### config.mk
export PLATFORM = ihp-sg13g2
export DESIGN_NAME = pwm_tcr
export DESIGN_NICKNAME = d
export VERILOG_FILES = /design/src/rtl/pwm_tcr.sv
export SDC_FILE = /design/constraint.sdc
export NUM_CORES = 1
export LEC_CHECK = 0
export BUFFER_PORTS_ARGS = -buffer_cell sg13g2_buf_2
export CAP_MARGIN = 20
export CORE_MARGIN = 25
export CORE_UTILIZATION = 43
export DETAILED_ROUTE_END_ITERATION = 16
export PLACE_DENSITY = 0.68
export SLEW_MARGIN = 20
export SYNTH_ARGS = -nofsm -noshare
export SYNTH_HDL_FRONTEND = slang
export SYNTH_SLANG_ARGS = --single-unit
### constraint.sdc
create_clock -name CLK -period 1 [get_ports CLK]
set_input_delay 0.15 -clock CLK [delete_from_list [all_inputs] [get_ports CLK]]
set_output_delay 0.15 -clock CLK [all_outputs]
set_load 0.01 [all_outputs]
### src/rtl/pwm_tcr.sv
// PWM timer/compare block: prescaled 7-bit counter, shadowed duty compare,
// period-end pulse E, and SnsA overcurrent filter with a fault/cooldown FSM.
module pwm_tcr #(
  parameter int PRESCALE     = 4,
  parameter int SNS_FILT     = 3,
  parameter int COOL_PERIODS = 2
) (
  input  logic       CLK,
  input  logic       RST,
  input  logic       Enable,
  input  logic [6:0] Duty,
  input  logic       SnsA,
  output logic       PWM_Out,
  output logic       E,
  output logic       Fault,
  output logic [6:0] Cnt
);

  localparam int PW = (PRESCALE > 1) ? $clog2(PRESCALE) : 1;
  localparam int FW = $clog2(SNS_FILT + 1);
  localparam int CW = $clog2(COOL_PERIODS + 1);

  localparam logic [PW-1:0] PRESC_LAST = PW'(PRESCALE - 1);
  localparam logic [FW-1:0] FILT_MAX   = FW'(SNS_FILT);
  localparam logic [CW-1:0] COOL_LAST  = CW'(COOL_PERIODS - 1);

  typedef enum logic [1:0] {
    IDLE,
    RUN,
    FAULT,
    COOL
  } state_t;

  state_t        state_q, state_d;
  logic [PW-1:0] presc_q, presc_d;
  logic [6:0]    cnt_q, cnt_d;
  logic [6:0]    shadow_q, shadow_d;
  logic          sync1_q, sync1_d;
  logic          snsq_q, snsq_d;
  logic [FW-1:0] filt_q, filt_d;
  logic [CW-1:0] cool_q, cool_d;
  logic          pwm_q, pwm_d;
  logic          e_q, e_d;
  logic          fault_q, fault_d;
  logic          tick;
  logic          wrap;
  logic          fault_det;

  always_comb begin
    tick      = (presc_q == PRESC_LAST);
    presc_d   = tick ? '0 : presc_q + PW'(1);
    wrap      = tick && (cnt_q == 7'd127);
    cnt_d     = tick ? cnt_q + 7'd1 : cnt_q;
    // Duty is sampled only at the period boundary so a period never changes shape mid-way
    shadow_d  = wrap ? Duty : shadow_q;
    e_d       = wrap;
    sync1_d   = SnsA;
    snsq_d    = sync1_q;
    if (!snsq_q) begin
      filt_d = '0;
    end else if (filt_q == FILT_MAX) begin
      filt_d = filt_q;
    end else begin
      filt_d = filt_q + FW'(1);
    end
    fault_det = (filt_d == FILT_MAX);
    pwm_d     = (state_q == RUN) && (cnt_q < shadow_q);
    fault_d   = (state_q == FAULT) || (state_q == COOL);
  end

  // Fault detection wins over Enable; a re-trip during cooldown forfeits earned credit
  always_comb begin
    state_d = state_q;
    cool_d  = cool_q;
    case (state_q)
      IDLE: begin
        if (fault_det) begin
          state_d = FAULT;
        end else if (Enable) begin
          state_d = RUN;
        end
      end
      RUN: begin
        if (fault_det) begin
          state_d = FAULT;
        end else if (!Enable) begin
          state_d = IDLE;
        end
      end
      FAULT: begin
        if (!snsq_q) begin
          state_d = COOL;
          cool_d  = '0;
        end
      end
      COOL: begin
        if (snsq_q) begin
          state_d = FAULT;
          cool_d  = '0;
        end else if (e_q) begin
          cool_d = cool_q + CW'(1);
          if (cool_q == COOL_LAST) begin
            state_d = IDLE;
          end
        end
      end
      default: begin
        state_d = IDLE;
      end
    endcase
  end

  always_ff @(posedge CLK or posedge RST) begin
    if (RST) begin
      state_q  <= IDLE;
      presc_q  <= '0;
      cnt_q    <= '0;
      shadow_q <= '0;
      sync1_q  <= 1'b0;
      snsq_q   <= 1'b0;
      filt_q   <= '0;
      cool_q   <= '0;
      pwm_q    <= 1'b0;
      e_q      <= 1'b0;
      fault_q  <= 1'b0;
    end else begin
      state_q  <= state_d;
      presc_q  <= presc_d;
      cnt_q    <= cnt_d;
      shadow_q <= shadow_d;
      sync1_q  <= sync1_d;
      snsq_q   <= snsq_d;
      filt_q   <= filt_d;
      cool_q   <= cool_d;
      pwm_q    <= pwm_d;
      e_q      <= e_d;
      fault_q  <= fault_d;
    end
  end

  assign PWM_Out = pwm_q;
  assign E       = e_q;
  assign Fault   = fault_q;
  assign Cnt     = cnt_q;

endmodule

After elaboration in Yosys (flattened, before gate mapping) --
Index checks and enable logic that the tools add are counted.
Cells by class: add/sub/neg operators 4, $lt $le $gt $ge 1, equality and inequality tests 13, mux-type cells 16, reductions and logical operators 7
Operators by type and width (count):
- 2-bit two-way mux | 14
- 2-bit equality test, second input constant | 5
- 3-bit != test, second input constant | 3
- 2-bit case mux with 4 select lines | 1
- 7-bit by 1-bit adder with 7-bit output, second input constant | 1
- 7-bit equality test, second input constant | 1
- 7-bit less-than comparator | 1
- 2-bit by 1-bit adder with 2-bit output, second input constant | 3
- 5-bit AND reduction | 1
- 2-bit by 1-bit equality test with 1-bit output, second input constant | 2
- 2-bit case mux with 2 select lines | 1
- 3-bit by 2-bit != test with 1-bit output, second input constant | 1
- 3-bit AND reduction | 1
- 1-bit logical AND | 2
- 2-bit zero test | 1
- 2-bit != test, second input constant | 1
- 2-bit nonzero test | 1
- 1-bit logical OR | 1
Word-level totals: flip-flop bits (word level) 27, input bits 11, output and inout bits 10, logic and storage cells 52

Longest topological paths before layout --
Gate-level depths: netlist of run 1.
depth after elaboration 6, mapped depth 6, depth with buffers taken out 5

Worst setup path before layout of run 1 --
No wires, ideal clock.
kind reg-to-reg, start register cnt_q[0] (netlist: Cnt[0]), end register shadow_q[4], library setup time 0.118 ns, arrival 0.973 ns, required time 0.882 ns, path slack -0.091 ns, stages on the path, launching flop included 7, buffers on the path 1, period minus slack after synthesis 1.091 ns, cells stage by stage dfrbpq_1 nand3_1 nor2_2 and3_2 nand4_1 buf_4 mux2_1
Between the ends: longest elaborated chain between the ends 2
Ends and longest elaborated chain:
- from (decl) | line 36 | logic [6:0] cnt_q, cnt_d;
- from (signal assigned) | line 129 | cnt_q <= cnt_d;
- 7-bit equality test | line 52 | wrap = tick && (cnt_q == 7'd127);
- 1-bit logical AND | line 52
- to (signal assigned) | line 130 | shadow_q <= shadow_d;
- to (decl) | line 37 | logic [6:0] shadow_q, shadow_d;
Every way passes these cells. A chain may end at the register's enable or synchronous reset.

Worst setup path after layout of run 1 --
start register presc_q[0], end register shadow_q[4]
Between the ends: longest elaborated chain between the ends 2
Ends and longest elaborated chain:
- from (decl) | line 35 | logic [PW-1:0] presc_q, presc_d;
- from (signal assigned) | line 128 | presc_q <= presc_d;
- 2-bit equality test | line 50 | tick = (presc_q == PRESC_LAST);
- 1-bit logical AND | line 52
Every way passes these cells.

==> results of run 1 <==
[metal layers]
| layer | wire, um | up-vias |
|---|---|---|
| Metal1 | - | 455 |
| Metal2 | 1770 | 359 |
| Metal3 | 1530 | 4 |
| Metal4 | 23 | 0 |
| Metal5 | 0 | - |
[worst max-delay path: cells and delay by family (launching register included)]
| kind | cells | cell delay [ns] |
|---|---|---|
| simple gates | 4 | 0.41 |
| flops | 1 | 0.20 |
| buf+inv | 1 | 0.14 |
| mux | 1 | 0.13 |
[cell type report]
type / count / share of cell area
Clock inverter: 1 / 0.00218
Multi-Input combinational cell: 61 / 0.274
Sequential cell: 27 / 0.532
Inverter: 13 / 0.0284
Timing Repair Buffer: 40 / 0.140
Clock buffer: 7 / 0.0240
[cell families after synthesis]
logic type	after synthesis	share of synthesized area
and+or+nand+nor	28	0.122
AOI/OAI and AO/OA	18	0.0884
buffers and inverters	14	0.0408
muxes	7	0.0607
xor gates and xnor gates	8	0.0555
DFF	27	0.632
[worst min-delay path by stage]
stage / from / end / slack, ns / cells past startpoint
2_1_floorplan: SnsA / snsq_d / 0.18 / 0
3_3_place_gp: snsq_d / snsq_q / 0.18 / 0
3_5_place_dp: snsq_d / snsq_q / 0.18 / 0
4_1_cts: SnsA / snsq_d / 0.02 / 1
5_1_grt: Duty[5] / shadow_q[5] / 0.09 / 2
6_report: Enable / state_q[0] / 0.11 / 3
[metrics by stage]
stage | setup TNS, ns | instances
global placement | -0.0108 | 134
floorplan | -0.537 | 102
finish | 0 | 149
CTS | -0.00526 | 149
detailed placement | -0.191 | 134
global route | -0.558 | 149
[cells in the mapped netlist]
library cell,count
a221oi_1,1
nand3_1,2
inv_1,13
nor2_1,2
xnor2_1,5
dfrbpq_1,27
nand2_1,6
nand4_1,3
a22oi_1,3
xor2_1,3
nor4_1,1
o21ai_1,5
nor2b_1,1
a21oi_1,6
mux2_1,7
buf_4,1
a21o_1,3
and2_1,2
nand3b_1,1
nand2b_1,8
and3_2,1
nor2_2,1
[what timing repair did]
action | CTS | global route
hold buffers | 0 | 1
endpoints found under the setup margin | 7 | 9
pin swaps | 4 | 2
gates cloned | 0 | 0
resized for setup | 0 | 1
endpoints found under the hold margin | 0 | 1
setup buffers | 8 | 1
[where the power goes]
| part | total [mW] | switching (mW) | internal (mW) |
|---|---|---|---|
| logic | 0.0593 | 0.0296 | 0.0297 |
| clock network | 0.346 | 0.220 | 0.126 |
| registers | 1.44 | 0.0118 | 1.43 |
[state kept, by name, indices dropped and copies added, names as in the netlist]
register,flops
Cnt,7
E,1
Fault,1
PWM_Out,1
cool_q,2
filt_q,2
presc_q,2
shadow_q,7
snsq_d,1
snsq_q,1
state_q,2
==> flow_summary_export.csv, run 1 <==
group,metric,value,unit
outcome,status,"finished clean",
synth,synth_cell_type_count,22,
floorplan,fp.dieH,120,um
setup_path,rr_endpoint,"shadow_q[4]",
setup_path,arrival,1.09,ns
sta,hold_viol_final,0,
detailed_routing,num_vias,818,
floorplan,tap_cells,0,
grt,grt_util_metal3,0.0572,
detailed_routing,drc_errors,0,
sta,grt_setup_unrepaired,"yes",
grt,use_metal4,0,
power,max-vdd-ir-drop,6.62,mV
setup_path,critical_path_class,"register to register",
cells_and_area,drive_gt1_frac,0.221,
clocking,cts-root-buf,"buf_2",
setup_path,critPathMaxStageDelay,0.20,ns
sta,finalCritPeriodShare,0.997,
sta,drv_slew,0,
power,finalPower,1.85,mW
floorplan,die_w,120,um
sta,whs,0.109,ns
sta,finalCriticalPeriod,0.997,ns
setup_path,rr_startpoint,"presc_q[0]",
detailed_routing,antenna_left,0,
grt,grt.overflow.total,0,
floorplan,io_pins,21,
cells_and_area,multiInputGateArea,684,um2
setup_path,critPathMaxFanout,8,
synth,syn-mean-instance-area,20.5,um2
setup_path,start_kind,"register",
setup_path,worst_path_max_delay_cell,"dfrbpq_2",
sta,relSlewSlack,0.917,
power,powerDensity,742,nW/um2
sta,worstMarginPinSlew,0.207,ns
cells_and_area,final_cell_area,2490,um2
grt,grtUsageTotal,0.0349,
cells_and_area,layout_commonest_cell,"buf_2",
floorplan,num_rows,18,
clocking,cts_tree,"done",
synth,synth_seq_cells,27,
sta,setup_viol,0,
cells_and_area,fillCellCount,261,
cells_and_area,diodes,0,
synth,synth_top_area_cell,"dfrbpq_1",
placed_design,place_ws,-0.0307,ns
sta,fin_worst_skew,0.00939,ns
grt,grt_pass1_wl,5460,um
grt,grt_max_degree,9,
detailed_routing,wl_per_cell,22.3,um
setup_path,required,1.09,ns
cells_and_area,final_cell_mix,"buf_2, dfrbpq_1, buf_1",
clocking,clkLatencyLatePin,0.21,ns
cells_and_area,area_delta_synth_final,19.3,%
synth,yosysSeqAreaShare,0.632,
detailed_routing,routed_wl,3330,um
synth,synth_area,2090,um2
min_path,hold_path_class,"primary input to register",
sta,fmax,1000,MHz
sta,drv_fanout,0,
placed_design,io_buffer_count,20,
flow_run,cap_violations,0,
setup_path,reg2regPathDepth,6,
synth,ys_warn_count,1,
synth,ys_top_cells_by_area,"dfrbpq_1, mux2_1, nand2b_1",
power,p_leak,152,nW
cells_and_area,regArea,1330,um2
grt,grt_pass1_vias,919,
setup_path,crit_chain,"nand3_1 > nor2_2 > and3_2 > nand4_1 > buf_4 > mux2_1",
cells_and_area,final_core_util,0.530,
floorplan,die_area,14300,um2
setup_path,cp-startpoint,"presc_q[0]",
placed_design,gp_congestion,0.480,
detailed_routing,initialDrtViolationCount,36,
clocking,cts_sinks,27,
detailed_routing,firstDrtPassIters,4,
placed_design,hpwl,2530,um
clocking,cts_htree_levels,2,
synth,synth_top_area_frac,0.632,
clocking,clkTransAtPathRegs,0.08,ns
setup_path,cp-end-kind,"register",
grt,antenna_found_initial,0,
grt,top_usage_layer,"Metal2",
setup_path,cp-endpoint,"shadow_q[4]",
synth,synth_cells,102,
floorplan,initial_utilization,0.445,
cells_and_area,fin_nets,159,
detailed_routing,viasPerCell,5.49,
floorplan,fp.coreArea,4700,um2
clocking,clockBufferDepth,2,
grt,use_metal2,0.0856,
clocking,cts_buffers,5,
setup_path,regToRegSetupSlack,0.003,ns
sta,fin_ws,0.00327,ns
synth,synth_nets,113,
placed_design,placed_cell_area,2370,um2
No activity file was read; power rests on OpenSTA's default activity.
==> inputs of run 2 (changes only) <==
--- a/config.mk
+++ b/config.mk
@@ -5,6 +5,7 @@
 export SDC_FILE = /design/constraint.sdc
 export NUM_CORES = 1
 export LEC_CHECK = 0
+export ABC_AREA = 1
 export BUFFER_PORTS_ARGS = -buffer_cell sg13g2_buf_2
 export CAP_MARGIN = 20
 export CORE_MARGIN = 25
==> flow_summary_export.csv, run 2 <==
group,metric,value,unit
outcome,status,"finished with violations",
outcome,violations,"negative setup slack",
clocking,cts_sinks,27,
floorplan,num_rows,18,
placed_design,placed_cell_area,2470,um2
cells_and_area,multiInputGateArea,789,um2
sta,finalCriticalPeriod,1.04,ns
synth,synthFlopType,"dfrbpq_1",
setup_path,path_common_cell,"nand2_2",
placed_design,hpwl,2790,um
clocking,cts_htree_levels,2,
sta,whs,0.0380,ns
setup_path,critPathMaxFanout,8,
cells_and_area,final_cell_area,2660,um2
floorplan,tap_cells,0,
detailed_routing,num_vias,950,
synth,ys_warn_count,1,
placed_design,place_ws,-0.0238,ns
sta,fmax,964,MHz
clocking,cts_hold_buf,0,
synth,synth_cells,132,
sta,worstMarginPinSlew,0.154,ns
detailed_routing,viasPerCell,5.34,
synth,synth_nets,143,
synth,synth_top_area_frac,0.601,
flow_run,cap_violations,0,
cells_and_area,area_delta_synth_final,20.9,%
cells_and_area,fillCellCount,278,
clocking,clkTransAtPathRegs,0.05,ns
sta,drv_slew,0,
detailed_routing,firstDrtPassIters,4,
synth,synth_common_cells,"nand2_1, dfrbpq_1, inv_1",
grt,antenna_found_initial,0,
setup_path,critical_path_class,"register to register",
sta,drv_fanout,0,
synth,syn-mean-instance-area,16.7,um2
detailed_routing,initialDrtViolationCount,65,
setup_path,worst_path_max_delay_cell,"dfrbpq_2",
floorplan,io_pins,21,
cells_and_area,regArea,1330,um2
synth,synth_area,2200,um2
placed_design,io_buffer_count,20,
sta,fin_worst_skew,0.00306,ns
setup_path,arrival,1.13,ns
grt,grt_pass1_wl,5760,um
cells_and_area,fin_nets,188,
detailed_routing,drc_errors,0,
grt,grt.overflow.total,0,
min_path,hold_path_class,"primary input to register",
setup_path,cp-end-kind,"register",
cells_and_area,final_cell_mix,"nand2_1, dfrbpq_1, buf_2",
clocking,clockBufferDepth,2,
clocking,cts_tree,"done",
sta,setup-tns-final,-0.138,ns
cells_and_area,final_core_util,0.550,
synth,synth_cell_type_count,17,
cells_and_area,drive_gt1_frac,0.270,
power,p_leak,149,nW
clocking,clkLatencyLatePin,0.20,ns
placed_design,gp_congestion,0.475,
floorplan,die_w,122,um
detailed_routing,antenna_left,0,
detailed_routing,routed_wl,3660,um
power,max-vdd-ir-drop,5.55,mV
setup_path,start_kind,"register",
sta,setup_viol,8,
clocking,cts-root-buf,"buf_4",
cells_and_area,diodes,0,
synth,synth_seq_cells,27,
floorplan,die_area,14800,um2
synth,ys_top_cells_by_area,"dfrbpq_1, nand2_1, inv_1",
sta,hold_viol_final,0,
sta,fin_ws,-0.0374,ns
setup_path,cp_num_buf_inv,2,
grt,grt_pass1_vias,922,
sta,relSlewSlack,0.938,
cells_and_area,layout_commonest_cell,"nand2_1",
floorplan,fp.dieH,122,um
grt,grt_max_degree,9,
setup_path,critPathMaxStageDelay,0.21,ns
floorplan,fp.coreArea,4830,um2
sta,grt_setup_unrepaired,"yes",
detailed_routing,wl_per_cell,20.5,um
setup_path,crit_chain,"nand2_2 > nor2_2 > nand2_2 > nor2_2 > nand2_2 > nor2_2 > nand2_2 > buf_1 > inv_1",
floorplan,initial_utilization,0.455,
synth,synth_top_area_cell,"dfrbpq_1",
setup_path,path_delay_family,"simple AND/OR/NAND/NOR gates",
synth,synth_most_common_cell,"nand2_1",
clocking,cts_buffers,5,
sta,finalCritPeriodShare,1.04,
grt,grtUsageTotal,0.0367,
power,powerDensity,891,nW/um2
synth,yosysSeqAreaShare,0.601,
setup_path,required,1.09,ns
run 2: metrics by stage:
step,total power [mW],std cells
6_report,2.37,178
5_1_grt,2.48,178
4_1_cts,2.36,172
3_5_place_dp,1.93,163
3_3_place_gp,1.91,163
2_1_floorplan,1.82,132
run 2: cell type report:
cell class / count / share of cell area
multi-input cells: 85 / 0.297
flip-flops and latches: 27 / 0.500
clock buffers: 7 / 0.0327
inverters: 19 / 0.0402
repair buffers: 39 / 0.128
clock inverters: 1 / 0.00205
run 2: path summary, 6_finish.rpt:
| path | startpoint | to | slack [ns] | depth (start not counted) |
|---|---|---|---|---|
| max in group asynchronous | RST | shadow_q[0] | 0.53 | 3 |
| min reg2reg | snsq_d | snsq_q | 0.20 | 0 |
| max | Cnt[1] | E | -0.04 | 9 |
| min in group asynchronous | RST | E | 0.26 | 2 |
| max reg2reg | Cnt[1] | E | -0.04 | 9 |
| min | SnsA | snsq_d | 0.04 | 1 |
run 2: logic make-up (layout without fill, tap and decap cells):
group / after synthesis / count (layout) / share of synthesized area
AOI/OAI and AO/OA: 16 / 16 / 0.0692
xor gates and xnor gates: 8 / 8 / 0.0528
buffers and inverters: 20 / 66 / 0.0503
DFF: 27 / 27 / 0.601
and+or+nand+nor: 61 / 61 / 0.227
run 2: what timing repair did:
action                                  in CTS  in global routing
cloned                                       0                  0
endpoints found under the setup margin       7                 13
setup buffers                                1                  6
resized for setup                            2                  7
pin swaps                                    2                  4
run 2: power by group:
| group | internal, mW | switching [mW] |
|---|---|---|
| combinational | 0.124 | 0.213 |
| sequential | 1.56 | 0.0411 |
| clock | 0.210 | 0.225 |
run 2: layer usage:
metal   track usage  vias to the layer above  routed length, um
Metal1            -                      529                  -
Metal3       0.0558                       15               1560
Metal5            0                        -                  0
Metal4            0                        0                 36
Metal2       0.0957                      406               2060
==> inputs of run 3 (changes only) <==
--- a/config.mk
+++ b/config.mk
@@ -11,7 +11,9 @@
 export CORE_MARGIN = 25
 export CORE_UTILIZATION = 43
 export DETAILED_ROUTE_END_ITERATION = 16
+export HOLD_SLACK_MARGIN = 0.1
 export PLACE_DENSITY = 0.68
+export RECOVER_POWER = 25
 export SLEW_MARGIN = 20
 export SYNTH_ARGS = -nofsm -noshare
 export SYNTH_HDL_FRONTEND = slang
==> flow_summary_export.csv, run 3 (synthesis gave the netlist of run 2 again) <==
group,metric,value,unit
detailed_routing,num_vias,958,
clocking,cts-root-buf,"buf_4",
cells_and_area,final_cell_mix,"nand2_1, dfrbpq_1, buf_2",
detailed_routing,viasPerCell,5.35,
floorplan,num_rows,18,
sta,relSlewSlack,0.941,
detailed_routing,antenna_left,0,
clocking,cts_tree,"done",
sta,finalCriticalPeriod,1.04,ns
sta,fmax,964,MHz
floorplan,fp.dieH,122,um
sta,drv_slew,0,
sta,fin_ws,-0.0376,ns
cells_and_area,area_delta_synth_final,21.6,%
outcome,status,"finished with violations",
floorplan,fp.coreArea,4830,um2
detailed_routing,wl_metal3,1570,um
flow_run,cap_violations,0,
cells_and_area,drive_gt1_frac,0.268,
placed_design,gp_congestion,0.475,
setup_path,cp-end-kind,"register",
cells_and_area,layout_commonest_cell,"nand2_1",
grt,grt_pass1_vias,927,
sta,finalCritPeriodShare,1.04,
cells_and_area,final_core_util,0.554,
setup_path,arrival,1.13,ns
min_path,hold_path_class,"primary input to register",
cells_and_area,diodes,0,
detailed_routing,firstDrtPassIters,4,
setup_path,start_kind,"register",
power,p_leak,149,nW
setup_path,required,1.09,ns
setup_path,critPathMaxFanout,8,
detailed_routing,wl_per_cell,20.5,um
power,powerDensity,887,nW/um2
clocking,clkLatencyLatePin,0.20,ns
clocking,clkTransAtPathRegs,0.05,ns
floorplan,die_area,14800,um2
cells_and_area,fillCellCount,277,
clocking,cts_buffers,5,
detailed_routing,wl_metal4,36,um
sta,setup_viol,8,
grt,grt.overflow.total,0,
sta,drv_fanout,0,
detailed_routing,routed_wl,3670,um
grt,grt_max_degree,9,
setup_path,critical_path_class,"register to register",
detailed_routing,initialDrtViolationCount,67,
sta,whs,0.120,ns
floorplan,die_w,122,um
detailed_routing,drc_errors,0,
placed_design,hpwl,2790,um
outcome,violations,"negative setup slack",
floorplan,io_pins,21,
placed_design,place_ws,-0.0238,ns
sta,grt_setup_unrepaired,"yes",
placed_design,io_buffer_count,20,
setup_path,regToRegSetupSlack,-0.04,ns
detailed_routing,wl_metal2,2060,um
floorplan,initial_utilization,0.455,
clocking,cts_htree_levels,2,
sta,worstMarginPinSlew,0.148,ns
grt,grt_pass1_wl,5780,um
sta,fin_worst_skew,0.00301,ns
grt,antenna_found_initial,0,
cells_and_area,fin_nets,189,
sta,hold_viol_final,0,
clocking,clockBufferDepth,2,
grt,grtUsageTotal,0.0368,
clocking,cts_sinks,27,
floorplan,tap_cells,0,
power,max-vdd-ir-drop,5.55,mV
==> run 3: cell count changes in the layout (fill, tap and decap cells not counted) <==
| cell | delta |
|---|---|
| dlygate4sd3_1 | +1 |
==> run 3: worst paths after layout <==
kind / startpoint / endpoint / depth (start not counted)
worst max register to register: Cnt[1] / E / 9
worst min-delay path: Duty[5] / shadow_q[5] / 3
min in group asynchronous: RST / E / 2
worst min register to register: snsq_d / snsq_q / 0
max in group asynchronous: RST / shadow_q[0] / 3
worst max-delay path: Cnt[1] / E / 9
==> run 3: layout make-up <==
type                    count  area, um2  area share
inverters                  19        107      0.0400
clock buffers               7       87.1      0.0325
multi-input cells          85        789       0.295
clock inverters             1       5.44     0.00203
flip-flops and latches     27       1330       0.497
repair buffers             40        357       0.134
==> run 3: worst max-delay path, cell delays in order (launching register included) <==
cell and delay, ns:
dfrbpq_2 0.21, nand2_2 0.06, nor2_2 0.07, nand2_2 0.06, nor2_2 0.08, nand2_2 0.07, nor2_2 0.11, nand2_2 0.15
buf_1 0.10, inv_1 0.03
==> run 3: report_power, final <==
group,internal (mW),switching (mW),total (mW)
Combinational,0.126,0.213,0.340
Clock,0.210,0.226,0.436
Sequential,1.56,0.0411,1.60
==> run 3: timing repair <==
action | 4_1_cts | 5_1_grt
setup buffers | 1 | 6
endpoints found under the hold margin | 1 | 0
hold buffers | 1 | 0
setup endpoints to repair | 7 | 13
pin swaps | 2 | 4
gates resized for setup | 2 | 7
==> run 3: metrics by stage <==
stage | TNS (ns) | power, mW | cells | area, um2
final | -0.134 | 2.37 | 179 | 2680
after floorplan | -0.142 | 1.82 | 132 | 2210
after global placement | 0 | 1.91 | 163 | 2470
after CTS | -0.00620 | 2.37 | 173 | 2610
after detailed placement | -0.116 | 1.93 | 163 | 2470
after global routing | -0.974 | 2.48 | 179 | 2680
==> run 3: layer usage <==
layer / up-vias / part of all wire / global-route usage
Metal4: 0 / 0.0098 / 0
Metal5: - / 0 / 0
Metal1: 531 / - / -
Metal3: 15 / 0.43 / 0.0558
Metal2: 412 / 0.56 / 0.0963
